<file path="config.mk">
export PLATFORM = asap7
export DESIGN_NAME = vga_char_scanner
export DESIGN_NICKNAME = d
export VERILOG_FILES = /design/src/rtl/vga_pkg.sv /design/src/rtl/vga_axis_counter.sv /design/src/rtl/vga_char_scanner.sv
export SDC_FILE = /design/constraint.sdc
export NUM_CORES = 1
export LEC_CHECK = 0
export BUFFER_PORTS_ARGS = -buffer_cell BUFx4_ASAP7_75t_R
export CORE_MARGIN = 1
export CORE_UTILIZATION = 50
export CORNER = BC
export DETAILED_ROUTE_END_ITERATION = 8
export MAX_ROUTING_LAYER = M5
export PLACE_DENSITY = 0.84
export SETUP_SLACK_MARGIN = 5.0
export SLEW_MARGIN = 20
export SYNTH_ARGS = -nofsm -noshare
export SYNTH_HDL_FRONTEND = slang
export SYNTH_SLANG_ARGS = --single-unit
</file>
<file path="constraint.sdc">
# times in ps, capacitances in fF
create_clock -name clk -period 280 [get_ports clk]
set_input_delay 0 -clock clk [delete_from_list [all_inputs] [get_ports clk]]
set_output_delay 0 -clock clk [all_outputs]
set_load 0.5 [all_outputs]
</file>
<file path="src/rtl/vga_pkg.sv">
// Shared VGA timing package for the character-buffer read side.
// Holds the 640x480@60 timing constants, character-cell geometry and the
// 12-bit colour type used by vga_char_scanner and vga_axis_counter.
package vga_pkg;

  // Counter width shared by the horizontal and vertical axes
  localparam int unsigned CNT_W = 10;

  // Horizontal timing, in pixel clocks
  localparam int unsigned H_ACTIVE_N = 640;
  localparam int unsigned H_FRONT_N  = 16;
  localparam int unsigned H_SYNC_N   = 96;
  localparam int unsigned H_BACK_N   = 48;
  localparam int unsigned H_TOTAL    = H_ACTIVE_N + H_FRONT_N + H_SYNC_N + H_BACK_N;

  // Vertical timing, in lines
  localparam int unsigned V_ACTIVE_N = 480;
  localparam int unsigned V_FRONT_N  = 10;
  localparam int unsigned V_SYNC_N   = 2;
  localparam int unsigned V_BACK_N   = 33;
  localparam int unsigned V_TOTAL    = V_ACTIVE_N + V_FRONT_N + V_SYNC_N + V_BACK_N;

  // Counter-width forms of the boundaries the datapath compares against
  localparam logic [CNT_W-1:0] H_ACTIVE     = CNT_W'(H_ACTIVE_N);
  localparam logic [CNT_W-1:0] H_SYNC_FIRST = CNT_W'(H_ACTIVE_N + H_FRONT_N);
  localparam logic [CNT_W-1:0] H_SYNC_LAST  = CNT_W'(H_ACTIVE_N + H_FRONT_N + H_SYNC_N - 1);
  localparam logic [CNT_W-1:0] V_ACTIVE     = CNT_W'(V_ACTIVE_N);
  localparam logic [CNT_W-1:0] V_SYNC_FIRST = CNT_W'(V_ACTIVE_N + V_FRONT_N);
  localparam logic [CNT_W-1:0] V_SYNC_LAST  = CNT_W'(V_ACTIVE_N + V_FRONT_N + V_SYNC_N - 1);

  // Character cell geometry: 8 pixels wide, 16 lines tall
  localparam int unsigned CELL_W  = 8;
  localparam int unsigned CELL_H  = 16;
  localparam int unsigned HOFF_W  = $clog2(CELL_W);   // 3
  localparam int unsigned VOFF_W  = $clog2(CELL_H);   // 4
  localparam int unsigned HCHAR_W = 7;
  localparam int unsigned VCHAR_W = 5;

  // Address driven while blanked; always outside any buffer grid
  localparam logic [HCHAR_W-1:0] HCHAR_BLANK = '1;
  localparam logic [VCHAR_W-1:0] VCHAR_BLANK = '1;

  // 12-bit colour as driven onto the 4-bit-per-channel DAC
  typedef struct packed {
    logic [3:0] r;
    logic [3:0] g;
    logic [3:0] b;
  } rgb12_t;

  // Inclusive range test used for the sync windows
  function automatic logic in_window(input logic [CNT_W-1:0] value,
                                     input logic [CNT_W-1:0] first,
                                     input logic [CNT_W-1:0] last);
    return (value >= first) && (value <= last);
  endfunction

endpackage

</file>
<file path="src/rtl/vga_axis_counter.sv">
// One axis of the VGA raster: counts 0..p_total-1 while inc is high and
// flags the wrap so the next axis can advance.
module vga_axis_counter
  import vga_pkg::*;
#(
  parameter int unsigned p_total = H_TOTAL
) (
  input  logic             clk,
  input  logic             rst,
  input  logic             inc,
  output logic [CNT_W-1:0] cnt,
  output logic             wrap
);

  localparam logic [CNT_W-1:0] LAST = CNT_W'(p_total - 1);

  // Wrap is combinational so the dependent axis advances on the same edge
  assign wrap = inc && (cnt == LAST);

  // Raster position register; synchronous reset back to the origin
  always_ff @(posedge clk) begin
    // NOTE: sequential state uses non-blocking assignments so every register
    // samples pre-edge values regardless of block ordering.
    if (rst) begin
      cnt <= '0;
    end else if (wrap) begin
      cnt <= '0;
    end else if (inc) begin
      cnt <= cnt + 1'b1;
    end
  end

endmodule

</file>
<file path="src/rtl/vga_char_scanner.sv">
// Read-side master for the character buffer. Generates 640x480@60 timing
// from a 25 MHz pixel clock, drives the cell/offset read address and turns
// the buffer's one-cycle-latency lit/out-of-bounds reply into registered RGB
// and active-low sync.
//
// Pipeline:
//   stage 0 : raster counters, combinational read address
//   stage 1 : active/sync/frame flags delayed to meet the buffer reply
//   stage 2 : registered DAC outputs
//
// Build option: define VGA_CHAR_SCANNER_OOB_TINT_EN to paint in-bounds
// display pixels whose address falls outside the buffer with p_oob_rgb;
// otherwise they are black.
module vga_char_scanner
  import vga_pkg::*;
#(
  parameter logic [11:0] p_fg_rgb  = 12'hFFF,
  parameter logic [11:0] p_bg_rgb  = 12'h000,
  parameter logic [11:0] p_oob_rgb = 12'h000
) (
  input  logic               clk,
  input  logic               rst,
  output logic [HCHAR_W-1:0] read_hchar,
  output logic [VCHAR_W-1:0] read_vchar,
  output logic [HOFF_W-1:0]  read_hoffset,
  output logic [VOFF_W-1:0]  read_voffset,
  input  logic               read_lit,
  input  logic               out_of_bounds,
  output logic [3:0]         vga_r,
  output logic [3:0]         vga_g,
  output logic [3:0]         vga_b,
  output logic               vga_hs,
  output logic               vga_vs,
  output logic               frame_start
);

  localparam rgb12_t FG_RGB = rgb12_t'(p_fg_rgb);
  localparam rgb12_t BG_RGB = rgb12_t'(p_bg_rgb);
`ifdef VGA_CHAR_SCANNER_OOB_TINT_EN
  localparam rgb12_t OOB_RGB = rgb12_t'(p_oob_rgb);
`else
  // Tint compiled out: pixels past the buffer edge are black, and the
  // parameter stays referenced so instances overriding it remain clean.
  localparam rgb12_t OOB_RGB = rgb12_t'(p_oob_rgb & 12'h000);
`endif

  // ---------------------------------------------------------------------
  // Stage 0: raster counters
  // ---------------------------------------------------------------------
  logic [CNT_W-1:0] h_cnt;
  logic [CNT_W-1:0] v_cnt;
  logic             h_wrap;
  logic             v_wrap;

  vga_axis_counter #(.p_total(H_TOTAL)) u_h_counter (
    .clk  (clk),
    .rst  (rst),
    .inc  (1'b1),
    .cnt  (h_cnt),
    .wrap (h_wrap)
  );

  vga_axis_counter #(.p_total(V_TOTAL)) u_v_counter (
    .clk  (clk),
    .rst  (rst),
    .inc  (h_wrap),
    .cnt  (v_cnt),
    .wrap (v_wrap)
  );

  // Raster is at (0,0) right after reset or right after the last pixel of a
  // frame; tracking that avoids a full 20-bit origin compare.
  logic at_origin;

  // Origin tracker, set by reset or by the end-of-frame wrap
  always_ff @(posedge clk) begin
    if (rst) begin
      at_origin <= 1'b1;
    end else begin
      at_origin <= v_wrap;
    end
  end

  logic active_s0;
  logic hs_s0;
  logic vs_s0;

  assign active_s0 = (h_cnt < H_ACTIVE) && (v_cnt < V_ACTIVE);
  assign hs_s0     = in_window(h_cnt, H_SYNC_FIRST, H_SYNC_LAST);
  assign vs_s0     = in_window(v_cnt, V_SYNC_FIRST, V_SYNC_LAST);

  // Read address: cell and offset while active, a guaranteed-out-of-grid
  // cell while blanked so the buffer never aliases v_cnt >= 512 onto row 0
  always_comb begin
    // NOTE: every output of a combinational block gets a default first so no
    // path leaves it unassigned and infers a latch.
    read_hchar   = HCHAR_BLANK;
    read_vchar   = VCHAR_BLANK;
    read_hoffset = '0;
    read_voffset = '0;
    if (active_s0) begin
      read_hchar   = h_cnt[CNT_W-1:HOFF_W];
      read_hoffset = h_cnt[HOFF_W-1:0];
      read_vchar   = v_cnt[VCHAR_W+VOFF_W-1:VOFF_W];
      read_voffset = v_cnt[VOFF_W-1:0];
    end
  end

  // ---------------------------------------------------------------------
  // Stage 1: align raster flags with the buffer's reply
  // ---------------------------------------------------------------------
  logic valid_s1;
  logic active_s1;
  logic hs_s1;
  logic vs_s1;
  logic frame_s1;

  // Delay the stage-0 flags by one cycle to meet read_lit/out_of_bounds
  always_ff @(posedge clk) begin
    if (rst) begin
      valid_s1  <= 1'b0;
      active_s1 <= 1'b0;
      hs_s1     <= 1'b0;
      vs_s1     <= 1'b0;
      frame_s1  <= 1'b0;
    end else begin
      valid_s1  <= 1'b1;
      active_s1 <= active_s0;
      hs_s1     <= hs_s0;
      vs_s1     <= vs_s0;
      frame_s1  <= at_origin;
    end
  end

  // Colour for the pixel whose reply is arriving now
  rgb12_t pix_rgb;

  // Pick blank / out-of-bounds / lit / unlit colour for the returning pixel
  always_comb begin
    pix_rgb = '0;
    if (valid_s1 && active_s1) begin
      if (out_of_bounds) begin
        pix_rgb = OOB_RGB;
      end else if (read_lit) begin
        pix_rgb = FG_RGB;
      end else begin
        pix_rgb = BG_RGB;
      end
    end
  end

  // ---------------------------------------------------------------------
  // Stage 2: registered DAC pins
  // ---------------------------------------------------------------------
  rgb12_t rgb_q;

  // Output registers; sync is active low so idle/reset level is high
  always_ff @(posedge clk) begin
    if (rst) begin
      rgb_q       <= '0;
      vga_hs      <= 1'b1;
      vga_vs      <= 1'b1;
      frame_start <= 1'b0;
    end else begin
      rgb_q       <= pix_rgb;
      vga_hs      <= ~(valid_s1 & hs_s1);
      vga_vs      <= ~(valid_s1 & vs_s1);
      frame_start <= valid_s1 & frame_s1;
    end
  end

  assign vga_r = rgb_q.r;
  assign vga_g = rgb_q.g;
  assign vga_b = rgb_q.b;

endmodule
</file>
==> results.cfg, run 1 <==
[clock_network]
h-tree-depth = 2
cts-buffers-inserted = 5
root_buffer = BUFx2
path_clk_slew_ps = 22
cts.repair.resized = 0
cts.path.max_buffers = 2
cts_tree = built
cts_setup_buffers = 0
insertion_delay_ps = 38
clock-sinks = 30
cts.hold.buffers_added = 7

[placement]
gpl.final_weighted_congestion = 0.551
place_ws_ps = 48.6
io_buffers = 37
placed_cells = 254
dp_hpwl_microns = 303
placed_cell_area_sq_um = 26.7

[setup_path]
slowest_stage = DFFHQNx1
worstPathArrival_ps = 267
crit_end = u_v_counter.cnt[2]$_SDFFE_PP0P_
r2r-end = u_v_counter.cnt[2]$_SDFFE_PP0P_
crit_fanout = 9
crit_path_cell_trace = OR4x1 -> OR5x1 -> OA31x2 -> OA211x2
startpoint_type = flop
reg2reg_setup_slack_ps = 52
rr_startpoint = u_h_counter.cnt[0]$_SDFF_PP0_
critPathMaxStageDelay_ps = 57
cp-startpoint = u_h_counter.cnt[0]$_SDFF_PP0_
path_class = flop to flop
worstRegToRegCells = 4
end_kind = flop
required_ps = 319

[timing]
fin_skew_ps = 2.62
fin_crit_ps = 228
final-hold-violation-count = 0
rsz0062_at_grt = no
tns_ps = 0
setup_viol = 0
slew_headroom_pct = 79.7
setup_slack_ps = 52.5
tightest_slew_ps = 64.8
hold_slack_ps = 12.8
fmax_ghz = 4.40
period_share_pct = 81.3
drv_slew = 0

[route]
viasPerCell = 5.96
wl_microns = 408
antenna_left = 0
dr_total_vias = 1609
drcViolationCount = 0
firstDrtPassIters = 3
wl_per_cell_microns = 1.51
drt-initial-drc-count = 29

[yosys]
synth.top_cell.area_share_pct = 36.8
yosysWarnings = 1
yosys-top-cells-area = DFFHQNx1, NAND2x1, BUFx2
synth.most_common_cell = DFFHQNx1
netlist_area_sq_um = 23.8
yosys-top-cells-count = DFFHQNx1, INVx1, NAND2x1, BUFx2, AND3x1
yosys_most_used_dff = DFFHQNx1
avgSynthCellArea_sq_um = 0.123
syn-num-nets = 197
synthCells = 193
synth_seq_cells = 30
synth_cell_types = 25
synth-seq-area-share_pct = 36.8
synth_largest_area_cell = DFFHQNx1
async_reset_ff_share_pct = 0

[final_layout]
final_core_util_pct = 60.9
nets = 223
post-route-cell-area_sq_um = 28.2
drive_above_1_share_pct = 40.5
diodes = 0
reg_top3 = u_h_counter.cnt x10, u_v_counter.cnt x10
syn2layout_area_growth_pct = 18.6
fin_cells = 270

[hold_path]
hp-class = primary input to flop

[floorplan]
die_y_microns = 8.90
die_area_sq_um = 79.2
ios = 38
rows = 25
core_sq_um = 46.3
die_w_microns = 8.90
initial_core_util_pct = 51.4

[job]
max-cap-violations = 0

[global_routing]
grt_usage_pct = 8.62
gr-total-overflow = 0
grt_pass1_wl_microns = 656
grt_pass1_vias = 1474
grt_max_degree = 13

[pwr]
power_density_mw_per_mm2 = 11200
power_leakage_nw = 18.2
power.total_mw = 0.317
vdd_drop_max_mv = 2.78

[status]
outcome = completed
report_power, final:
part           switching [mW]  internal, mW  total (mW)
logic                 0.00597        0.0110      0.0170
registers             0.00347         0.163       0.166
clock network          0.0601        0.0739       0.134
total                  0.0695         0.247       0.317
cell usage in the layout, fill, tap and decap left out:
cell and instances:
OR4x1 2, AND5x1 3, OR2x2 6, BUFx12 2, BUFx4 37, OR3x1 11, AO21x1 3, OR5x1 5
NAND2x1 20, INVx3 1, OA31x2 3, OA211x2 4, INVx1 21, OA21x2 6, AND3x1 12, XOR2x2 4
OR3x2 3, AOI21x1 1, OR3x4 1, AND2x2 9, DFFHQNx1 30, NOR3x1 2, OAI21x1 7, BUFx2 13
NOR2x1 10, AND4x1 4
worst min path at each step:
stage / startpoint / endpoint / cells past startpoint / slack, ps
CTS: rst / vga_vs$_SDFF_PP1_ / 3 / 0.4
finish: rst / vga_vs$_SDFF_PP1_ / 4 / 13
global placement: rst / frame_s1$_SDFF_PP0_ / 2 / 18
global route: rst / vga_vs$_SDFF_PP1_ / 4 / 11
floorplan: rst / frame_s1$_SDFF_PP0_ / 2 / 8
detailed placement: rst / frame_s1$_SDFF_PP0_ / 2 / 18
layer usage:
metal	up-vias	routed length [microns]	track usage, %
M7	-	0	-
M6	0	0	-
M5	0	13	2.49
M4	18	39	3.22
M3	80	193	12.2
M2	832	161	14.6
M1	679	-	-
critical path: cells and delay by family, from the launching register on:
kind / cells / cell delay, ps
and+or+nand+nor: 2 / 107
DFF: 1 / 57
AOI/OAI and AO/OA: 2 / 64
cell type report:
class | instances | area [sq um]
clock buffers | 7 | 0.831
clock inverters | 1 | 0.0729
fillers | 215 | 18.1
inverters | 21 | 0.919
multi-input cells | 116 | 11.8
flip-flops and latches | 30 | 8.75
well taps | 50 | 1.46
repair buffers | 45 | 4.36
kinds of logic (layout without fill, tap and decap cells):
family,after synthesis,in the layout,synth area share [%]
AND/OR/NAND/NOR,88,88,34.7
flip-flops,30,30,36.8
buffers and inverters,47,74,13.5
AO/OA/AOI/OAI,24,24,12.3
XOR/XNOR,4,4,2.70
Note: power is estimated with default switching activity, not from simulation.
==> inputs of run 2 (changes only) <==
Settings changed: PLACE_DENSITY 0.84 to 0.87.
Clock period 280 ps to 180 ps, I/O delays scaled along.
==> results.cfg, run 2 (same netlist as run 1, synthesis figures left out) <==
[clock_network]
insertion_delay_ps = 37
cts-buffers-inserted = 5
h-tree-depth = 2
cts_tree = built
root_buffer = BUFx2
clock-sinks = 30
path_clk_slew_ps = 22
cts.path.max_buffers = 2

[floorplan]
core_sq_um = 46.3
initial_core_util_pct = 51.4
die_area_sq_um = 79.2
die_w_microns = 8.90
die_y_microns = 8.90
ios = 38
rows = 25

[timing]
slew_headroom_pct = 82.5
rsz0062_at_grt = yes
final-hold-violation-count = 0
fin_skew_ps = 3.28
fin_crit_ps = 179
hold_slack_ps = 1.77
drv_slew = 0
setup_viol = 0
fmax_ghz = 5.58
period_share_pct = 99.5
tightest_slew_ps = 56.1
setup_slack_ps = 0.828

[route]
viasPerCell = 6.03
dr_total_vias = 1827
detail_route.wirelength.m2_microns = 166
antenna_left = 0
dr_wl_m4_microns = 44
firstDrtPassIters = 2
wl_microns = 475
wl_m3_microns = 247
wl_per_cell_microns = 1.57
drt-initial-drc-count = 27
drcViolationCount = 0

[placement]
place_ws_ps = -3.37
io_buffers = 37
dp_hpwl_microns = 352
gpl.final_weighted_congestion = 0.560

[global_routing]
grt_pass1_vias = 1740
grt_max_degree = 13
grt_pass1_wl_microns = 738
grt_usage_pct = 9.81
gr-total-overflow = 0

[job]
max-cap-violations = 0

[final_layout]
fill_cells = 211
syn2layout_area_growth_pct = 34.8
diodes = 0
reg_top3 = u_h_counter.cnt x10, u_v_counter.cnt x10
layout_common_cells = BUFx3, DFFHQNx1, BUFx4, INVx1, NAND2x1
layout_commonest_cell = BUFx3
nets = 256
drive_above_1_share_pct = 51.0
regArea_sq_um = 8.78
multi_input_area_sq_um = 12.2

[setup_path]
rr_startpoint = u_h_counter.cnt[1]$_SDFF_PP0_
path_class = flop to primary output
crit_fanout = 7
startpoint_type = flop
required_ps = 180
r2r-end = u_v_counter.cnt[5]$_SDFFE_PP0P_
worstPathArrival_ps = 179
end_kind = primary output
worstRegToRegCells = 5
reg2reg_setup_slack_ps = 3

[hold_path]
hold_end = vga_r[2]$_SDFF_PP0_
hp-start = read_lit
hp-class = primary input to flop
hold_depth = 5

[pwr]
power.total_mw = 0.545
power_density_mw_per_mm2 = 17000
vdd_drop_max_mv = 4.74
power_leakage_nw = 24.5

[status]
outcome = completed
-- run 2: cell types whose count changed in the layout (fill, tap and decap cells not counted), moves of 2 or more --
cell	before	now
DFFHQNx1	30	28
BUFx2	13	11
AND2x2	9	7
BUFx4	37	24
DFFHQNx2	0	2
AND2x4	0	2
BUFx3	0	33
BUFx6f	0	2
BUFx4f	0	14
-- run 2: final cells by class --
class,instances,share of cell area [%]
Multi-Input combinational cell,116,38.0
Sequential cell,30,27.4
Timing Repair Buffer,78,23.6
Tap cell,50,4.55
Clock buffer,8,3.59
Inverter,21,2.91
-- run 2: repair_timing --
item                                    CTS  global route
pin swaps                                17            13
setup buffers                            11             2
endpoints found under the hold margin     8             1
hold buffers                              5             1
gates resized for setup                  17             7
endpoints found under the setup margin   24            27
-- run 2: layer usage --
metal	global-route usage [%]	vias to the layer above	part of all wire, %
M2	14.4	959	35
M6	-	0	0
M3	16.3	100	52
M4	2.48	23	9.3
M7	-	-	0
M5	3.32	0	3.6
M1	-	745	-
-- run 2: worst max path at each step --
stage | startpoint | end | cells past startpoint
after floorplan | u_h_counter.cnt[0]$_SDFF_PP0_ | u_v_counter.cnt[2]$_SDFFE_PP0P_ | 7
after global placement | u_h_counter.cnt[3]$_SDFF_PP0_ | u_h_counter.cnt[9]$_SDFF_PP0_ | 5
after detailed placement | u_h_counter.cnt[2]$_SDFF_PP0_ | u_h_counter.cnt[9]$_SDFF_PP0_ | 5
after CTS | u_v_counter.cnt[7]$_SDFFE_PP0P_ | read_vchar[0] | 5
after global routing | u_h_counter.cnt[7]$_SDFF_PP0_ | read_hchar[4] | 6
final | u_v_counter.cnt[7]$_SDFFE_PP0P_ | read_hchar[4] | 5
-- run 2: where the power goes --
group | total, mW | switching [mW] | internal [mW] | leakage, nW
Sequential | 0.255 | 0.00213 | 0.253 | 4.89
Clock | 0.252 | 0.0905 | 0.161 | 0.989
Combinational | 0.0376 | 0.0146 | 0.0230 | 18.6
Total | 0.545 | 0.107 | 0.438 | 24.5
-- run 2: stage by stage --
step | util [%] | std cells | setup TNS (ps) | area [sq um]
after floorplan | - | 193 | -148 | 23.8
after global placement | 62.0 | 276 | -3.52 | 28.7
after detailed placement | 62.0 | 276 | -11.5 | 28.7
after CTS | 68.4 | 300 | 0 | 31.7
after global routing | 69.3 | 303 | -42.1 | 32.1
final | 69.3 | 303 | 0 | 32.1
-- run 2: worst max-delay path, stage by stage (launching register included) --
cell and delay (ps):
DFFHQNx2 45, OR3x1 25, OR2x6 23, AND2x4 20, NAND2x1 13, BUFx4f 13
